--- config.mk ---
export PLATFORM = asap7
export DESIGN_NAME = pow_seq
export DESIGN_NICKNAME = d
export VERILOG_FILES = /design/src/rtl/pow_seq.sv
export SDC_FILE = /design/constraint.sdc
export NUM_CORES = 1
export LEC_CHECK = 0
export BUFFER_PORTS_ARGS = -buffer_cell BUFx2_ASAP7_75t_R
export CELL_PAD_IN_SITES_DETAIL_PLACEMENT = 0
export CELL_PAD_IN_SITES_GLOBAL_PLACEMENT = 1
export CORE_AREA = 2 2 24.1 24.3
export CORNER = WC
export CTS_CLUSTER_DIAMETER = 15
export CTS_CLUSTER_SIZE = 40
export DETAILED_ROUTE_END_ITERATION = 10
export DIE_AREA = 0 0 26.1 26.3
export GPL_TIMING_DRIVEN = 0
export HOLD_SLACK_MARGIN = 2.0
export PLACE_DENSITY_LB_ADDON = 0.1
export SETUP_SLACK_MARGIN = 30.0
export SLEW_MARGIN = 20
export SYNTH_ARGS = -nofsm -noshare
export SYNTH_HDL_FRONTEND = slang
export SYNTH_SLANG_ARGS = --single-unit
--- constraint.sdc ---
# times in ps, capacitances in fF
create_clock -name clk -period 2550 [get_ports clk]
set_clock_uncertainty 5 [all_clocks]
set_input_delay 255 -clock clk [delete_from_list [all_inputs] [get_ports clk]]
set_output_delay 255 -clock clk [all_outputs]
set_load 3 [all_outputs]
--- src/rtl/pow_seq.sv ---
// Sequential unsigned exponentiation: result = base^exp by square-and-multiply,
// consuming one exponent bit per clock, with overflow detection and optional saturation.
module pow_seq #(
    parameter int BASE_W   = 5,
    parameter int EXP_W    = 3,
    parameter int OUT_W    = 16,
    parameter bit SATURATE = 1'b1
) (
    input  logic              clk,
    input  logic              rst,
    input  logic              in_valid,
    output logic              in_ready,
    input  logic [BASE_W-1:0] base,
    input  logic [EXP_W-1:0]  exp,
    output logic              out_valid,
    input  logic              out_ready,
    output logic [OUT_W-1:0]  result,
    output logic              overflow,
    output logic              busy,
    output logic [1:0]        dbg_state_o
);

    // Handshakes: a transfer happens on a rising edge where valid and ready are both high.
    // in_ready/out_valid are decoded from state only, so neither depends on in_valid or out_ready.
    typedef enum logic [1:0] {
        S_IDLE = 2'd0,
        S_CALC = 2'd1,
        S_DONE = 2'd2
    } state_t;

    state_t             state_q;
    logic [OUT_W-1:0]   acc_q, acc_d;
    logic [OUT_W-1:0]   sq_q, sq_d;
    logic [EXP_W-1:0]   e_q, e_d;
    logic               ovf_q, ovf_d;
    logic               sq_ovf_q, sq_ovf_d;
    logic [OUT_W-1:0]   result_q;
    logic               overflow_q;
    logic [2*OUT_W-1:0] prod_mul;
    logic [2*OUT_W-1:0] prod_sq;

    // sq_ovf only reaches ovf when that truncated square is actually multiplied in.
    always_comb begin
        prod_mul = {{OUT_W{1'b0}}, acc_q} * {{OUT_W{1'b0}}, sq_q};
        prod_sq  = {{OUT_W{1'b0}}, sq_q} * {{OUT_W{1'b0}}, sq_q};
        acc_d    = acc_q;
        ovf_d    = ovf_q;
        if (e_q[0]) begin
            acc_d = prod_mul[OUT_W-1:0];
            ovf_d = ovf_q | sq_ovf_q | (|prod_mul[2*OUT_W-1:OUT_W]);
        end
        sq_d     = prod_sq[OUT_W-1:0];
        sq_ovf_d = sq_ovf_q | (|prod_sq[2*OUT_W-1:OUT_W]);
        e_d      = e_q >> 1;
    end

    always_ff @(posedge clk or posedge rst) begin
        if (rst) begin
            state_q    <= S_IDLE;
            acc_q      <= '0;
            sq_q       <= '0;
            e_q        <= '0;
            ovf_q      <= 1'b0;
            sq_ovf_q   <= 1'b0;
            result_q   <= '0;
            overflow_q <= 1'b0;
        end else begin
            case (state_q)
                S_IDLE: begin
                    if (in_valid) begin
                        acc_q    <= OUT_W'(1);
                        sq_q     <= OUT_W'(base);
                        e_q      <= exp;
                        ovf_q    <= 1'b0;
                        sq_ovf_q <= 1'b0;
                        if (exp == '0) begin
                            state_q    <= S_DONE;
                            result_q   <= OUT_W'(1);
                            overflow_q <= 1'b0;
                        end else begin
                            state_q <= S_CALC;
                        end
                    end
                end
                S_CALC: begin
                    acc_q    <= acc_d;
                    sq_q     <= sq_d;
                    e_q      <= e_d;
                    ovf_q    <= ovf_d;
                    sq_ovf_q <= sq_ovf_d;
                    if (e_d == '0) begin
                        state_q    <= S_DONE;
                        result_q   <= (ovf_d && SATURATE) ? '1 : acc_d;
                        overflow_q <= ovf_d;
                    end
                end
                S_DONE: begin
                    if (out_ready) begin
                        state_q <= S_IDLE;
                    end
                end
                default: begin
                    state_q <= S_IDLE;
                end
            endcase
        end
    end

    assign in_ready    = (state_q == S_IDLE);
    assign out_valid   = (state_q == S_DONE);
    assign busy        = (state_q != S_IDLE);
    assign result      = result_q;
    assign overflow    = overflow_q;
    assign dbg_state_o = state_q;

    // A stalled result must not change until the consumer takes it.
    a_hold_stable: assert property (@(posedge clk) disable iff (rst)
        (out_valid && !out_ready) |=> (out_valid && $stable(result) && $stable(overflow)));

    a_one_in_flight: assert property (@(posedge clk) disable iff (rst)
        !(in_ready && out_valid));

endmodule
==> run metrics, run 1 <==
buffer depth of the longest clock path 2; share of the cycle needed by the critical path after routing 0.761; CP startpoint kind register; Max Fanout on Critical Path 10; synthesized area 264 um2; ratio of cells with drive above 1 in the final layout 0.320; core area 488 um2; hold buffer count at CTS 0; hold violation total from the final report 0; Synth warnings 1; Critical Path AT 2001 ps; post-detailed-placement cell area between 200 and 300 um2; number of unique standard cell types used by synthesis 46; worst min path class register to register; Slew HR 0.274; top cell type's share of synthesized area 0.231; largest net degree at the start of global routing 24; setup total negative slack 0 ps; overall die height approximately 26 um; area growth from synthesis to layout 4.36%; combinational family with the most area after synthesis adder cells; post-CTS setup buffer count 0; fill cell count about 2,900; top cells by area in the synthesized netlist FAx1_ASAP7_75t_R, NOR2x1_ASAP7_75t_R, XNOR2x2_ASAP7_75t_R; setup repair after global routing missed its margin false; adder and majority gate portion of the synthesized area 0.266; Detail Route Antenna Nets 0; Die Width roughly 26 um; Worst-path clk slew about 30 ps; complex-gate fraction of the synthesized area 0.121; final max-slew violation count 0; share of flip-flops with an asynchronous set or reset 1.00; net count reported at finish approximately 2,800; global-route total usage across every layer 0.110; total clock buffers created by CTS 5; library cell occupying the most area in the post-synthesis netlist FAx1_ASAP7_75t_R; Clk Latency, worst-skew pair roughly 74 ps; XOR/XNOR Fraction of Synth Area 0.159; shortest clock period the worst path allows after layout ~1900 ps; flop and latch count out of synthesis between 50 and 60; kind of capture point of the worst setup path register; initial core utilization 0.541; via count ~19,000; Post-Layout Cell Count ~2,600; reported max-cap violation count 0; antenna cell count 0; measured slew at the worst slew-check pin between 200 and 250 ps; clock tree sinks 56; Detailed Place HPWL about 5.3 mm; I/O pin cnt 34; aggregate routed wire length around 6.2 mm; vias in the first global route 17,900; first-pass GRT wire length 9.70 mm; run status completed; die footprint 686 um2; number of setup violations in the final report 0; first-iteration detailed-routing DRC count around 390; mean area per synthesized cell roughly 0.11 um2; CTS-repair resized insts 0; count of placed standard cells including taps 2,624; Root Buffer Master BUFx8_ASAP7_75t_R; TritonCTS clock tree built; CP Data Required Time 2611 ps; Detail Route M3 WL about 3.3 mm; Port Buffer Count 33; wire length per cell about 2.3 um; cell area after layout between 200 and 300 um2; via-per-instance ratio 7.21; simple-gate share of the synthesized area 0.238; FP Rows 82; cells after synthesis about 2,400; sequential share of the synthesized area 0.0804; worst-case register-to-register setup slack about 600 ps; H-tree level count 2; final routed DRC violation total 0; gpl congestion slightly above 0.6; delay contributed by the slowest stage of the critical path roughly 120 ps; M4 routed wirelength roughly 660 um; Most common cell on crit path BUFx2_ASAP7_75t_R; FMAX 515 MHz; most instantiated flip-flop cell in the synthesis netlist DFFASRHQNx1_ASAP7_75t_R; library cell contributing the largest single delay on the critical path FAx1_ASAP7_75t_R; number of iterations in the first detailed-routing pass 4; sum of overflow across all layers after global routing 0; Setup Crit Path Kind register to register; total routed wire length on the M2 layer 2.14 mm
[registers in the layout (all words and copies together) (netlist names)]
| signal | count |
|---|---|
| acc_q | 16 |
| result | 16 |
| sq_q | 16 |
| e_q | 3 |
| dbg_state_o | 2 |
| overflow | 1 |
| ovf_q | 1 |
| sq_ovf_q | 1 |
[cells in the final DEF (no fill, tap or decap), types with 32 or more instances in the layout]
cell type,Yosys,final
INVx1_ASAP7_75t_R,540,539
MAJx2_ASAP7_75t_R,71,71
AO21x1_ASAP7_75t_R,71,71
BUFx2_ASAP7_75t_R,142,178
DFFASRHQNx1_ASAP7_75t_R,56,56
OA21x2_ASAP7_75t_R,39,39
FAx1_ASAP7_75t_R,299,299
TIEHIx1_ASAP7_75t_R,1,56
OA211x2_ASAP7_75t_R,40,40
OR2x2_ASAP7_75t_R,96,96
AND3x1_ASAP7_75t_R,32,32
NOR2x1_ASAP7_75t_R,358,358
AND2x2_ASAP7_75t_R,64,64
NAND2x1_ASAP7_75t_R,54,54
OR3x1_ASAP7_75t_R,62,62
XOR2x2_ASAP7_75t_R,88,88
XNOR2x2_ASAP7_75t_R,171,171
[synth_stat cells (all sizes together) (2+ instances only)]
| cell type | number |
|---|---|
| INV | 542 |
| NOR2 | 362 |
| FA | 299 |
| XNOR2 | 174 |
| BUF | 154 |
| OR2 | 96 |
| XOR2 | 88 |
| AO21 | 71 |
| MAJ | 71 |
| AND2 | 64 |
| OR3 | 62 |
| DFFASRHQN | 56 |
| NAND2 | 54 |
| OA211 | 40 |
| OA21 | 39 |
| AND3 | 32 |
| AO32 | 31 |
| AOI21 | 22 |
| OAI21 | 22 |
| OR4 | 17 |
| AO22 | 13 |
| AOI22 | 11 |
| AO221 | 8 |
| OA22 | 7 |
| OR5 | 6 |
| AND4 | 5 |
| AOI211 | 5 |
| NOR3 | 4 |
| AND5 | 3 |
| OA31 | 3 |
| OA222 | 2 |
[stage by stage]
stage	hold WS, ps	setup slack (ps)	util
6_report	79.2	610	0.565
5_1_grt	82.7	526	0.565
4_1_cts	79.9	603	0.565
3_5_place_dp	79.3	609	0.562
3_3_place_gp	79.2	618	0.561
2_1_floorplan	75.3	877	-
[critical path: cells and delay by family, from the launching register on]
family	cells	cell delay [ps]
buffers and inverters	13	684
adder cells (fa/ha/maj)	5	435
AO/OA/AOI/OAI	8	353
AND/OR/NAND/NOR	4	222
XOR/XNOR	2	127
flip-flops	1	82
[kinds of logic (layout without fill, tap and decap cells)]
kind of cell | after synthesis | count (layout)
DFF | 56 | 56
and+or+nand+nor | 706 | 706
adders and majority gates | 370 | 370
xor gates and xnor gates | 262 | 262
other | 1 | 56
AOI/OAI and AO/OA | 279 | 279
buffers and inverters | 696 | 741
[final timing paths]
kind	start	cells past startpoint	endpoint
min	result[8]$_DFFE_PP0P_	1	result[8]$_DFFE_PP0P_
max in group asynchronous	rst	4	sq_q[15]$_DFFE_PP0P_
max reg2reg	sq_q[7]$_DFFE_PP0P_	32	result[3]$_DFFE_PP0P_
max	sq_q[7]$_DFFE_PP0P_	32	result[3]$_DFFE_PP0P_
min in group asynchronous	rst	2	result[9]$_DFFE_PP0P_
min reg2reg	result[8]$_DFFE_PP0P_	1	result[8]$_DFFE_PP0P_
[layout make-up]
| class | count | area [um2] | area share |
|---|---|---|---|
| multi-input combinational | 1617 | 207 | 0.752 |
| clock buffer | 5 | 0.875 | 0.00317 |
| clock inverter | 2 | 0.146 | 0.000529 |
| sequential | 56 | 21.2 | 0.0770 |
| tap | 164 | 4.78 | 0.0174 |
| tie | 56 | 2.45 | 0.00889 |
| inverter | 542 | 23.8 | 0.0865 |
| buffer | 154 | 11.8 | 0.0426 |
| timing repair buffer | 38 | 3.27 | 0.0119 |
[routing by layer]
layer  global-route usage  vias up  part of all wire
M7                      0        -                 0
M4                 0.0220       71              0.11
M1                      -     6649                 -
M6                      0        0                 0
M3                  0.243     1127              0.53
M2                  0.252    11200              0.35
M5                 0.0113        2             0.014
Power of run 1 is left out: the tool's default activity adds up to more than one toggle a clock period on the data nets, which glitch-free logic cannot reach.
==> inputs of run 2 (changes only) <==
Settings changed: CORE_AREA 2 2 24.1 24.3 to 2 2 24.9 25.1, DIE_AREA 0 0 26.1 26.3 to 0 0 26.9 27.1.
Clock period 2550 ps to 1880 ps, I/O delays scaled along.
==> run 2 against run 1 <==
Effect of this change:
- wire length grew 2.4%
- non-clock buffer count grew 15
- worst hold slack lost 0.66 ps
- flip-flop and latch count is the same
- global-route usage shrank 0.40 points
- first-iteration DRC count shrank 8.3%
- clock-buffer cell count grew 1
- worst setup slack lost 520 ps
- utilization shrank 2.9 points
==> run metrics, run 2 (synthesized netlist as in run 1, its figures left out) <==
run status completed; number of iterations in the first detailed-routing pass 4; final routed DRC violation total 0; sum of overflow across all layers after global routing 0; FMAX ~560 MHz; global-route total usage across every layer 0.106; Critical Path AT between 1500 and 2000 ps; Root Buffer Master BUFx8_ASAP7_75t_R; area growth from synthesis to layout 5.17%; H-tree level count 2; FP Rows 84; Worst-path clk slew approximately 33 ps; most frequent cells in the layout INVx1_ASAP7_75t_R, NOR2x1_ASAP7_75t_R, FAx1_ASAP7_75t_R, XNOR2x2_ASAP7_75t_R, BUFx2_ASAP7_75t_R; Slew HR 0.327; TritonCTS clock tree built; antenna cell count 0; aggregate routed wire length 6.33 mm; total clock buffers created by CTS 5; core area slightly above 500 um2; initial core utilization 0.510; Detailed Place HPWL between 5 and 6 mm; die footprint around 730 um2; kind of capture point of the worst setup path register; number of cells on the worst hold path 1; share of the cycle needed by the critical path after routing 0.954; clock tree sinks 56; ratio of cells with drive above 1 in the final layout 0.324; reported max-cap violation count 0; first-iteration detailed-routing DRC count 354; wire length per cell about 2.4 um; first-pass GRT wire length between 9 and 10 mm; I/O pin cnt 34; Setup Crit Path Kind register to register; setup repair after global routing missed its margin false; Post-Layout Cell Count roughly 2,700; net count reported at finish around 2,800; Most common cell on crit path BUFx3_ASAP7_75t_R; Port Buffer Count 33; CP startpoint kind register; via count 19,100; worst min path class register to register; library cell contributing the largest single delay on the critical path DFFASRHQNx1_ASAP7_75t_R; Clk Latency, worst-skew pair around 76 ps; most common cell after layout, fill and taps aside INVx1_ASAP7_75t_R; Detail Route Antenna Nets 0; via-per-instance ratio about 7.2; buffer depth of the longest clock path 2; overall die height 27.1 um; length in cells of the worst reg-to-reg path 31; number of setup violations in the final report 0; shortest clock period the worst path allows after layout ~1800 ps; delay contributed by the slowest stage of the critical path between 100 and 150 ps; count of placed standard cells including taps 2,629; hold violation total from the final report 0; largest net degree at the start of global routing 22; CP Data Required Time roughly 1900 ps; fill cell count approximately 3,000; gpl congestion 0.612; final max-slew violation count 0; measured slew at the worst slew-check pin around 220 ps; Die Width 26.9 um; vias in the first global route 18,200; Max Fanout on Critical Path 10
==> run 2: through the flow <==
| stage | hold slack [ps] | setup slack (ps) | area [um2] | setup TNS, ps | utilization |
|---|---|---|---|---|---|
| after floorplan | 75.3 | 207 | 266 | 0 | - |
| after global placement | 78.2 | -59.7 | 274 | -404 | 0.528 |
| after detailed placement | 79.3 | -54.8 | 275 | -333 | 0.530 |
| after CTS | 79.8 | 31.6 | 277 | 0 | 0.534 |
| after global routing | 82.7 | 31.7 | 278 | 0 | 0.536 |
| final | 78.6 | 86.7 | 278 | 0 | 0.536 |
==> run 2: final timing paths <==
kind | start | endpoint | slack (ps)
setup / recovery | sq_q[6]$_DFFE_PP0P_ | result[3]$_DFFE_PP0P_ | 87
max in group asynchronous | rst | sq_q[9]$_DFFE_PP0P_ | 1600
min in group asynchronous | rst | result[10]$_DFFE_PP0P_ | 109
hold / removal | result[10]$_DFFE_PP0P_ | result[10]$_DFFE_PP0P_ | 79
hold reg to reg | result[10]$_DFFE_PP0P_ | result[10]$_DFFE_PP0P_ | 79
setup reg to reg | sq_q[6]$_DFFE_PP0P_ | result[3]$_DFFE_PP0P_ | 87
==> run 2: per-layer routing <==
metal / vias up / part of all wire / wire length [um] / global-route usage
M1: 6685 / - / - / -
M2: 11200 / 0.35 / 2250 / 0.238
M3: 1114 / 0.53 / 3370 / 0.236
M4: 58 / 0.10 / 649 / 0.0233
M5: 0 / 0.010 / 66 / 0.00944
M6: 0 / 0 / 0 / 0
M7: - / 0 / 0 / 0
==> run 2: repair_timing <==
item                                    in CTS  in global routing
endpoints found under the setup margin      17                 17
cloned                                       0                  0
endpoints found under the hold margin        0                  0
hold buffers                                 0                  0
setup buffers                                7                 11
gates resized for setup                      4                 22
pin swaps                                    5                  7
==> run 2: critical path, delay by kind of cell, from the launching register on <==
| family | cells | cell delay [ps] |
|---|---|---|
| compound gates | 7 | 327 |
| flops | 1 | 115 |
| fa+ha+maj | 7 | 485 |
| simple gates | 5 | 271 |
| xor+xnor | 2 | 91 |
| buf+inv | 10 | 473 |
==> run 2: final cells by class <==
| cell class | instances | area, um2 | share of cell area |
|---|---|---|---|
| Multi-Input combinational cell | 1617 | 207 | 0.746 |
| Inverter | 542 | 23.8 | 0.0858 |
| Sequential cell | 56 | 21.2 | 0.0764 |
| Buffer | 153 | 12.1 | 0.0437 |
| Tap cell | 168 | 4.90 | 0.0176 |
| Timing Repair Buffer | 54 | 4.56 | 0.0164 |
| Tie cell | 56 | 2.45 | 0.00882 |
| Clock buffer | 6 | 0.948 | 0.00341 |
| Clock inverter | 2 | 0.437 | 0.00157 |
Power of run 2 is left out for the same reason.
==> inputs of run 3 (changes only) <==
Settings changed: CORE_AREA 2 2 24.9 25.1 to 2 2 29.6 29.8, DIE_AREA 0 0 26.9 27.1 to 0 0 31.6 31.8.
==> run 3 against run 2 <==
Effect of this change:
- first-iteration DRC count grew 1.4%
- wire length grew 12%
- cell area grew 1.1%
- critical path depth shrank 1
- fmax grew 0.81%
- via count shrank 1.0%
- register-to-register slack gained 14 ps
- worst setup slack gained 14 ps
- sequential share of layout area shrank 0.082 points
- largest cell class unchanged
==> run metrics, run 3 (synthesized netlist as in run 1, its figures left out) <==
number of setup violations in the final report 0; antenna cell count 0; hold buffer count at CTS 0; vias in the first global route ~18,000; cell area after layout roughly 280 um2; Detail Route Antenna Nets 0; Most common cell on crit path FAx1_ASAP7_75t_R; die footprint around 1000 um2; wire length per cell 2.59 um; TritonCTS clock tree built; measured slew at the worst slew-check pin around 230 ps; core area around 760 um2; Max Fanout on Critical Path 10; I/O pin cnt 34; shortest clock period the worst path allows after layout 1779 ps; largest net degree at the start of global routing 23; first-pass GRT wire length approximately 11 mm; clock tree sinks 56; total clock buffers created by CTS 5; post-detailed-placement cell area approximately 280 um2; Detailed Place HPWL 6.02 mm; hold violation total from the final report 0; buffer depth of the longest clock path 2; overall die height around 32 um; share of the core filled with cells in the final layout 0.370; area growth from synthesis to layout 6.31%; CP startpoint kind register; hold_ws roughly 78 ps; gpl congestion about 0.59; worst min path class register to register; final max-slew violation count 0; share of the cycle needed by the critical path after routing 0.946; Slew HR 0.269; net count reported at finish approximately 2,800; first-iteration detailed-routing DRC count between 300 and 400; aggregate routed wire length 7.10 mm; Worst-path clk slew approximately 34 ps; Critical Path AT around 1800 ps; reported max-cap violation count 0; most frequent cells in the layout INVx1_ASAP7_75t_R, NOR2x1_ASAP7_75t_R, FAx1_ASAP7_75t_R, XNOR2x2_ASAP7_75t_R, BUFx2_ASAP7_75t_R; FP Rows 102; via-per-instance ratio between 6 and 7; Port Buffer Count 33; CP Data Required Time about 1900 ps; global-route total usage across every layer 0.0856; final routed DRC violation total 0; H-tree level count 2; most common cell after layout, fill and taps aside INVx1_ASAP7_75t_R; Die Width 31.6 um; kind of capture point of the worst setup path register; initial core utilization 0.348; via count between 15,000 and 20,000; Setup Crit Path Kind register to register; Root Buffer Master BUFx8_ASAP7_75t_R; number of iterations in the first detailed-routing pass 5; ratio of cells with drive above 1 in the final layout 0.325; Clk Latency, worst-skew pair between 70 and 80 ps; FMAX 562 MHz; library cell contributing the largest single delay on the critical path FAx1_ASAP7_75t_R; run status completed; delay contributed by the slowest stage of the critical path approximately 130 ps; setup total negative slack 0 ps; sum of overflow across all layers after global routing 0; setup repair after global routing missed its margin false
run 3: cell count changes in the layout (fill, tap and decap cells not counted), moves of 2 or more:
| cell | previous run | this run |
|---|---|---|
| BUFx3_ASAP7_75t_R | 31 | 29 |
| BUFx4f_ASAP7_75t_R | 7 | 11 |
| BUFx6f_ASAP7_75t_R | 2 | 5 |
| BUFx12_ASAP7_75t_R | 2 | 0 |
| BUFx2_ASAP7_75t_R | 164 | 159 |
run 3: worst paths after layout:
check	from	end	slack (ps)	depth (start not counted)
max reg2reg	sq_q[14]$_DFFE_PP0P_	result[4]$_DFFE_PP0P_	101	30
min in group asynchronous	rst	overflow$_DFFE_PP0P_	123	2
max in group asynchronous	rst	sq_q[12]$_DFFE_PP0P_	1616	4
max	sq_q[14]$_DFFE_PP0P_	result[4]$_DFFE_PP0P_	101	30
min reg2reg	result[6]$_DFFE_PP0P_	result[6]$_DFFE_PP0P_	78	1
min	result[6]$_DFFE_PP0P_	result[6]$_DFFE_PP0P_	78	1
run 3: timing repair:
item | 4_1_cts | 5_1_grt
pin swaps | 3 | 9
setup endpoints to repair | 18 | 17
gates resized for setup | 16 | 31
setup buffers | 5 | 12
run 3: through the flow:
stage | worst slack (ps) | cells
CTS | 32.7 | 2731
global placement | -107 | 2714
finish | 101 | 2742
detailed placement | -93.2 | 2718
global route | 35.2 | 2742
floorplan | 207 | 2425
run 3: final cells by class:
class                   instances  area, um2
well taps                     256       7.46
fillers                      4103        478
flip-flops and latches         56       21.2
tie cells                      56       2.45
clock inverters                 3      0.539
inverters                     542       23.8
multi-input cells            1617        207
repair buffers                 54       4.36
clock buffers                   5      0.875
plain buffers                 153       12.6
run 3: critical path, delay by kind of cell (launching register included):
kind                       cells  cell delay (ps)
AOI/OAI and AO/OA              5              229
xor gates and xnor gates       3              187
adders and majority gates      5              411
buffers and inverters         11              542
DFF                            1              105
and+or+nand+nor                6              272
run 3: per-layer routing:
| metal | global-route usage | wire length (um) | vias up |
|---|---|---|---|
| M2 | 0.203 | 2900 | 11400 |
| M5 | 0.00503 | 34 | 0 |
| M1 | - | - | 6682 |
| M6 | 0 | 0 | 0 |
| M3 | 0.188 | 3740 | 784 |
| M4 | 0.0138 | 431 | 31 |
| M7 | 0 | 0 | - |
Power of run 3 is left out for the same reason.
